**src/rtl/keypad_scanner.sv**
```systemverilog
// rtl/keypad_scanner.sv - 4x4 keypad column scanner with row synchroniser, debounce and valid/read handshake
module keypad_scanner #(
    parameter int SCAN_DIV        = 4,
    parameter int DEBOUNCE_CYCLES = 8
) (
    input  logic       clk,
    input  logic       nRST,
    input  logic [3:0] RowIn,
    output logic [3:0] ColOut,
    output logic [3:0] key_code,
    output logic       key_valid,
    input  logic       key_read,
    output logic [1:0] scan_state
);

    localparam int DIV_W = $clog2(SCAN_DIV + 1);
    localparam int DB_W  = $clog2(DEBOUNCE_CYCLES + 1);

    localparam logic [DIV_W-1:0] DIV_LAST = DIV_W'(SCAN_DIV - 1);
    localparam logic [DB_W-1:0]  DB_MAX   = DB_W'(DEBOUNCE_CYCLES);
    localparam logic [DB_W-1:0]  DB_LAST  = DB_W'(DEBOUNCE_CYCLES - 1);

    localparam logic [1:0] ST_SCAN     = 2'd0;
    localparam logic [1:0] ST_DEBOUNCE = 2'd1;
    localparam logic [1:0] ST_VALID    = 2'd2;
    localparam logic [1:0] ST_RELEASE  = 2'd3;

    logic [3:0]       r_sync1;
    logic [3:0]       r_sync2;
    logic [1:0]       r_state;
    logic [1:0]       r_col;
    logic [1:0]       r_row;
    logic [3:0]       r_pattern;
    logic [DIV_W-1:0] r_div;
    logic [DB_W-1:0]  r_dcnt;
    logic [3:0]       r_key_code;
    logic             r_key_valid;

    logic             w_idle;
    logic [1:0]       w_low_row;

    assign w_idle     = (r_sync2 == 4'b1111);
    assign ColOut     = ~(4'b0001 << r_col);
    assign key_code   = r_key_code;
    assign key_valid  = r_key_valid;
    assign scan_state = r_state;

    // Lowest-numbered active row wins when several keys in the column are down
    always_comb begin
        w_low_row = 2'd3;
        if (!r_sync2[0])      w_low_row = 2'd0;
        else if (!r_sync2[1]) w_low_row = 2'd1;
        else if (!r_sync2[2]) w_low_row = 2'd2;
    end

    // Two-flop synchroniser for the asynchronous row lines; idle level is all-high
    always_ff @(posedge clk) begin
        if (!nRST) begin
            r_sync1 <= 4'b1111;
            r_sync2 <= 4'b1111;
        end else begin
            r_sync1 <= RowIn;
            r_sync2 <= r_sync1;
        end
    end

    // Scan / debounce / hold-until-read / release-qualify state machine
    always_ff @(posedge clk) begin
        if (!nRST) begin
            r_state     <= ST_SCAN;
            r_col       <= 2'd0;
            r_row       <= 2'd0;
            r_pattern   <= 4'b1111;
            r_div       <= '0;
            r_dcnt      <= '0;
            r_key_code  <= 4'd0;
            r_key_valid <= 1'b0;
        end else begin
            case (r_state)
                ST_SCAN: begin
                    if (!w_idle) begin
                        // Column and divider freeze here so the pressed key stays driven
                        r_row     <= w_low_row;
                        r_pattern <= r_sync2;
                        r_dcnt    <= DB_W'(1);
                        r_state   <= ST_DEBOUNCE;
                    end else if (r_div == DIV_LAST) begin
                        r_div <= '0;
                        r_col <= r_col + 2'd1;
                    end else begin
                        r_div <= r_div + DIV_W'(1);
                    end
                end
                ST_DEBOUNCE: begin
                    if (r_sync2 != r_pattern) begin
                        r_state <= ST_SCAN;
                        r_col   <= r_col + 2'd1;
                        r_div   <= '0;
                        r_dcnt  <= '0;
                    end else if (r_dcnt == DB_MAX) begin
                        r_key_code  <= {r_row, r_col};
                        r_key_valid <= 1'b1;
                        r_state     <= ST_VALID;
                        r_dcnt      <= '0;
                    end else begin
                        r_dcnt <= r_dcnt + DB_W'(1);
                    end
                end
                ST_VALID: begin
                    // Key release is ignored here; only the consumer clears the key
                    if (key_read) begin
                        r_key_valid <= 1'b0;
                        r_state     <= ST_RELEASE;
                        r_dcnt      <= '0;
                    end
                end
                ST_RELEASE: begin
                    if (!w_idle) begin
                        r_dcnt <= '0;
                    end else if (r_dcnt == DB_LAST) begin
                        r_state <= ST_SCAN;
                        r_col   <= r_col + 2'd1;
                        r_div   <= '0;
                        r_dcnt  <= '0;
                    end else begin
                        r_dcnt <= r_dcnt + DB_W'(1);
                    end
                end
                default: r_state <= ST_SCAN;
            endcase
        end
    end

endmodule

```
**config.mk**
```make
export PLATFORM = ihp-sg13g2
export DESIGN_NAME = keypad_scanner
export DESIGN_NICKNAME = d
export VERILOG_FILES = /design/src/rtl/keypad_scanner.sv
export SDC_FILE = /design/constraint.sdc
export NUM_CORES = 1
export LEC_CHECK = 0
export BUFFER_PORTS_ARGS = -buffer_cell sg13g2_buf_2
export CORE_MARGIN = 17
export CORE_UTILIZATION = 57
export DETAILED_ROUTE_END_ITERATION = 10
export GPL_ROUTABILITY_DRIVEN = 0
export PLACE_DENSITY_LB_ADDON = 0.15
export SKIP_CTS_REPAIR_TIMING = 1
export SLEW_MARGIN = 20
export SYNTH_ARGS = -nofsm -noshare
export SYNTH_HDL_FRONTEND = slang
export SYNTH_SLANG_ARGS = --single-unit
export TNS_END_PERCENT = 30
```
**constraint.sdc**
```tcl
create_clock -name clk -period 1.4 [get_ports clk]
set_input_delay 0.28 -clock clk [delete_from_list [all_inputs] [get_ports clk]]
set_output_delay 0.28 -clock clk [all_outputs]
set_load 0.01 [all_outputs]
```
==> impl_metrics.ini, run 1 <==
[sta]
worst_slew_pin_slew_ns = 0.300
rsz0062_at_grt = no
finalHoldViolations = 0
final.setup.tns_ns = 0
max_slew_margin_pct = 88.0
drv_fanout = 0
min_period_ns = 1.16
drv_slew = 0
setup_viol = 0
fmax_ghz = 0.861
fin_skew_ns = 0.00845
fin_crit_sh_pct = 83.0

[clock_tree]
clkTransAtPathRegs_ns = 0.05
cts_buffers = 9
clockBufferDepth = 2
cts_tree = done
clk_latency_ns = 0.23
h-tree-depth = 3
numClockSinks = 30
clockRootBuffer = buf_2

[logic_synthesis]
synth_seq_area_share_pct = 54.7
synth.avg_cell_area_um2 = 16.6
synth-seq-cells = 30
yosys.cell_count.top_type = dfrbpq_1
synth_top_area_share_pct = 54.7
syn_area_um2 = 2690
synth.area.top_cells = dfrbpq_1 (55%), nor2_1 (5.7%), nand2b_1 (4.7%), a21oi_1 (4.1%), mux2_1 (4.1%)
ys.flop_type = dfrbpq_1
yosys_warnings = 1
synthCells = 162
yosysUniqueCellTypes = 25
synth_largest_area_cell = dfrbpq_1
synth_common_cells = dfrbpq_1 (30), nor2_1 (21), nand2b_1 (14)

[power_and_ir_drop]
p_int_mw = 1.45
cellPowerDensity_nw_per_um2 = 582
power_mw = 1.84
vdd_drop_max_uv = 4250
switching_share_pct = 21.0
clkPwrFrac_pct = 17.0
power_leakage_nw = 94.9
switchingPower_uw = 387
comb_power_share_pct = 15.4
seqPwrFrac_pct = 67.6

[layout]
regArea_um2 = 1470
syn_to_final_growth_pct = 17.8
nets = 228
fillers = 191
multi_input_area_um2 = 1120
n_antenna_cell = 0
drive_gt1_share_pct = 13.1
fin_area_um2 = 3160
final_core_util_pct = 72.2

[run_status]
status = finished clean

[routing]
drt.antenna.violating_nets = 0
drt_iter0_markers = 114
drt-total-wl_mm = 4.19
drt-wirelength-per-cell_um = 19.0
first_pass_iters = 4
drc = 0
num_vias = 1226
viasPerCell = 5.55

[critical_path]
critPathSlowestCell = dfrbpq_1
arrival_ns = 1.24
crit_fanout = 6
critPathBufInv = 1
critPathLaunch = r_sync2[0]
crit_type = register to register
start_kind = register
regToRegStartpoint = r_sync2[0]
critPathTopFamily = simple AND/OR/NAND/NOR gates
end_kind = register
max_stage_delay_ns = 0.24
cp_cell_sequence = xnor2_1, nand4_1, buf_4, nor2_2, nand2_2, a221oi_1
cp.required_ns = 1.47

[global_routing]
grt_pass1_wl_mm = 7.21
grt_max_degree = 9
grt_pass1_vias = 1255
track_usage_pct = 6.21
overflow = 0
antenna_found_initial = 0

[floorplan]
dieArea_um2 = 10500
die_h_um = 103
fp.dieW_um = 103
start_util_pct = 61.3
num_tap_cells = 0
num_io_pins = 18
rows = 17
core_area_um2 = 4380

[place]
place_area_um2 = 3060
hpwlAfterDp_mm = 3.28
portBuffers = 17

[hold_path]
hold_path_class = primary input to register
hp-start = RowIn[3]

[job]
maxCapViolCount = 0
## flip-flops by register name, summed over array words and instances, names as in the netlist, 2 cells and up
register and cells:
scan_state 2, r_pattern 4, key_code 4, r_sync2 4
r_div 3, r_col 2, r_dcnt 4, r_sync1 4
r_row 2
## path summary, 6_finish.rpt
kind / endpoint / slack [ns] / depth (start not counted)
worst max-delay path: key_valid / 0.24 / 6
worst min-delay path: r_sync1[3] / 0.21 / 2
worst max register to register: key_valid / 0.24 / 6
worst min register to register: r_sync2[0] / 0.27 / 1
## cell usage in the layout, fill, tap and decap left out, types with 9 or more instances in the layout
master,count
a21oi_1,12
and2_1,9
buf_2,26
dfrbpq_1,30
inv_1,11
nand2_1,11
nand2b_1,14
nor2_1,21
nor3_1,9
o21ai_1,10
tiehi,30
## layout make-up
cell class / instances / share of cell area (%)
clock buffer: 9 / 2.58
timing repair buffer: 24 / 6.71
multi-input combinational: 117 / 35.5
inverter: 9 / 1.55
tie: 30 / 6.88
clock inverter: 2 / 0.344
sequential: 30 / 46.4
## stage by stage
stage | hold WS, ns | instances | worst slack [ns]
floorplan | 0.253 | 191 | 0.342
CTS | 0.200 | 220 | 0.109
global placement | 0.256 | 209 | 0.231
global route | 0.180 | 221 | 0.0763
detailed placement | 0.259 | 209 | 0.137
finish | 0.212 | 221 | 0.239
## power by group through the flow
stage | clock [mW] | combinational [mW] | sequential, mW
finish | 0.313 | 0.284 | 1.24
global route | 0.367 | 0.323 | 1.25
CTS | 0.324 | 0.275 | 1.24
detailed placement | 0 | 0.274 | 1.26
global placement | 0 | 0.261 | 1.26
floorplan | 0 | 0.194 | 1.25
## layer usage
| metal | track usage, % | wire length [um] | vias to the layer above |
|---|---|---|---|
| Metal1 | - | - | 653 |
| Metal2 | 17.0 | 2150 | 517 |
| Metal3 | 8.87 | 1710 | 54 |
| Metal4 | 0.0924 | 317 | 2 |
| Metal5 | 0 | 7 | - |
## worst register-to-register path: cells and delay by family, from the launching register on
family                    cells  stage delay [ns]
DFF                           1             0.24
buffers and inverters         1             0.12
and+or+nand+nor               3             0.37
AOI/OAI and AO/OA             1             0.17
xor gates and xnor gates      1             0.12
## logic make-up (layout without fill, tap and decap cells)
kind of cell           Yosys count  in the layout  share of synthesized area (%)
other                            1             30                          0.270
buffers and inverters           14             44                           3.18
AO/OA/AOI/OAI                   25             25                           8.99
multiplexers                     6              6                           4.05
flip-flops                      30             30                           54.7
XOR/XNOR                         4              4                           2.16
AND/OR/NAND/NOR                 82             82                           26.6
Power figures use the tool's default switching activity.
==> run 2: changes to the inputs <==
==> constraint.sdc (replaced) <==
create_clock -name clk -period 1.2 [get_ports clk]
set_input_delay 0.24 -clock clk [delete_from_list [all_inputs] [get_ports clk]]
set_output_delay 0.24 -clock clk [all_outputs]
set_load 0.01 [all_outputs]
==> impl_metrics.ini, run 2 (synthesis gave the netlist of run 1 again) <==
[global_routing]
overflow = 0
grt_pass1_wl_mm = 6.96
grt_max_degree = 9
track_usage_pct = 6.00
grt_pass1_vias = 1196
antenna_found_initial = 0

[critical_path]
critPathBufInv = 1
crit_fanout = 5
critPathSlowestCell = nor4_1
end_kind = register
start_kind = register
arrival_ns = 1.25
regToRegStartpoint = r_dcnt[3]
crit_type = register to register
critPathTopFamily = simple AND/OR/NAND/NOR gates
cp_cell_sequence = inv_1, nor4_1, nand2_2, mux2_1
max_stage_delay_ns = 0.34
critPathLaunch = r_dcnt[3]
cp.required_ns = 1.31

[sta]
finalHoldViolations = 0
rsz0062_at_grt = no
drv_slew = 0
fin_skew_ns = 0.00944
drv_fanout = 0
hold_ws_ns = 0.171
setup_viol = 0
fin_crit_sh_pct = 95.1
min_period_ns = 1.14
fmax_ghz = 0.876
max_slew_margin_pct = 85.3
worst_slew_pin_slew_ns = 0.368
finalWorstSetupSlack_ns = 0.0586

[routing]
drt-wirelength-per-cell_um = 18.8
drc = 0
drt-total-wl_mm = 4.24
first_pass_iters = 4
viasPerCell = 5.26
drt_iter0_markers = 89
num_vias = 1188
drt.antenna.violating_nets = 0

[layout]
drive_gt1_share_pct = 16.8
nets = 233
syn_to_final_growth_pct = 20.9
layout_common_cells = tiehi (30), buf_2 (28), dfrbpq_1 (27), nor2_1 (21), nand2b_1 (14)
layout_commonest_cell = tiehi
n_antenna_cell = 0
final_cells = 226

[floorplan]
dieArea_um2 = 10500
die_h_um = 103
num_io_pins = 18
num_tap_cells = 0
rows = 17
fp.dieW_um = 103
start_util_pct = 61.3
core_area_um2 = 4380

[run_status]
status = finished clean

[place]
portBuffers = 17
numPlacedInstances = 215
dp_slack_ns = 0.0177
hpwlAfterDp_mm = 3.27

[clock_tree]
cts_tree = done
cts_buffers = 9
clockBufferDepth = 2
clockRootBuffer = buf_2
numClockSinks = 30
clk_latency_ns = 0.23
h-tree-depth = 3
clkTransAtPathRegs_ns = 0.05

[hold_path]
hold_path_class = primary input to register
hp-start = RowIn[0]

[power_and_ir_drop]
vdd_drop_max_uv = 5220
power_leakage_nw = 87.0
cellPowerDensity_nw_per_um2 = 667

[job]
maxCapViolCount = 0
[run 2: cell count changes in the layout (fill, tap and decap cells not counted), moves of 2 or more]
cell and delta:
nor3_2 +2, dfrbpq_2 +3, buf_2 +2, nor3_1 -2
dfrbpq_1 -3, buf_1 +3
[run 2: worst reg2reg max path, stage by stage (launching register included)]
cell,delay (ns)
dfrbpq_1,0.24
inv_1,0.05
nor4_1,0.34
nand2_2,0.22
mux2_1,0.17
[run 2: final timing paths]
kind / end / slack [ns] / cells after the start
setup / recovery: key_code[1] / 0.06 / 4
hold / removal: r_sync1[0] / 0.17 / 2
setup reg to reg: key_code[1] / 0.06 / 4
hold reg to reg: r_sync2[2] / 0.27 / 1
[run 2: routing by layer]
metal	global-route usage, %	wire [um]
Metal5	0	26
Metal2	16.7	2430
Metal3	8.32	1670
Metal4	0.139	114
[run 2: layout make-up]
class                   count  area, um^2
fillers                   200        1130
inverters                   9        49.0
flip-flops and latches     30        1480
repair buffers             29         261
multi-input cells         117        1150
clock inverters             2        10.9
tie cells                  30         218
clock buffers               9        81.6
[run 2: power by group]
part,switching [mW],internal [mW],total (mW)
logic,0.203,0.146,0.350
registers,0.0456,1.41,1.45
clock network,0.212,0.151,0.364
[run 2: per-stage QoR]
| stage | util (%) | power [mW] | TNS, ns | instance area, um^2 |
|---|---|---|---|---|
| floorplan | - | 1.69 | 0 | 2900 |
| global placement | 70.8 | 1.78 | 0 | 3100 |
| detailed placement | 70.8 | 1.80 | 0 | 3100 |
| CTS | 72.9 | 2.16 | -0.000212 | 3190 |
| global route | 74.2 | 2.28 | 0 | 3250 |
| finish | 74.2 | 2.17 | 0 | 3250 |
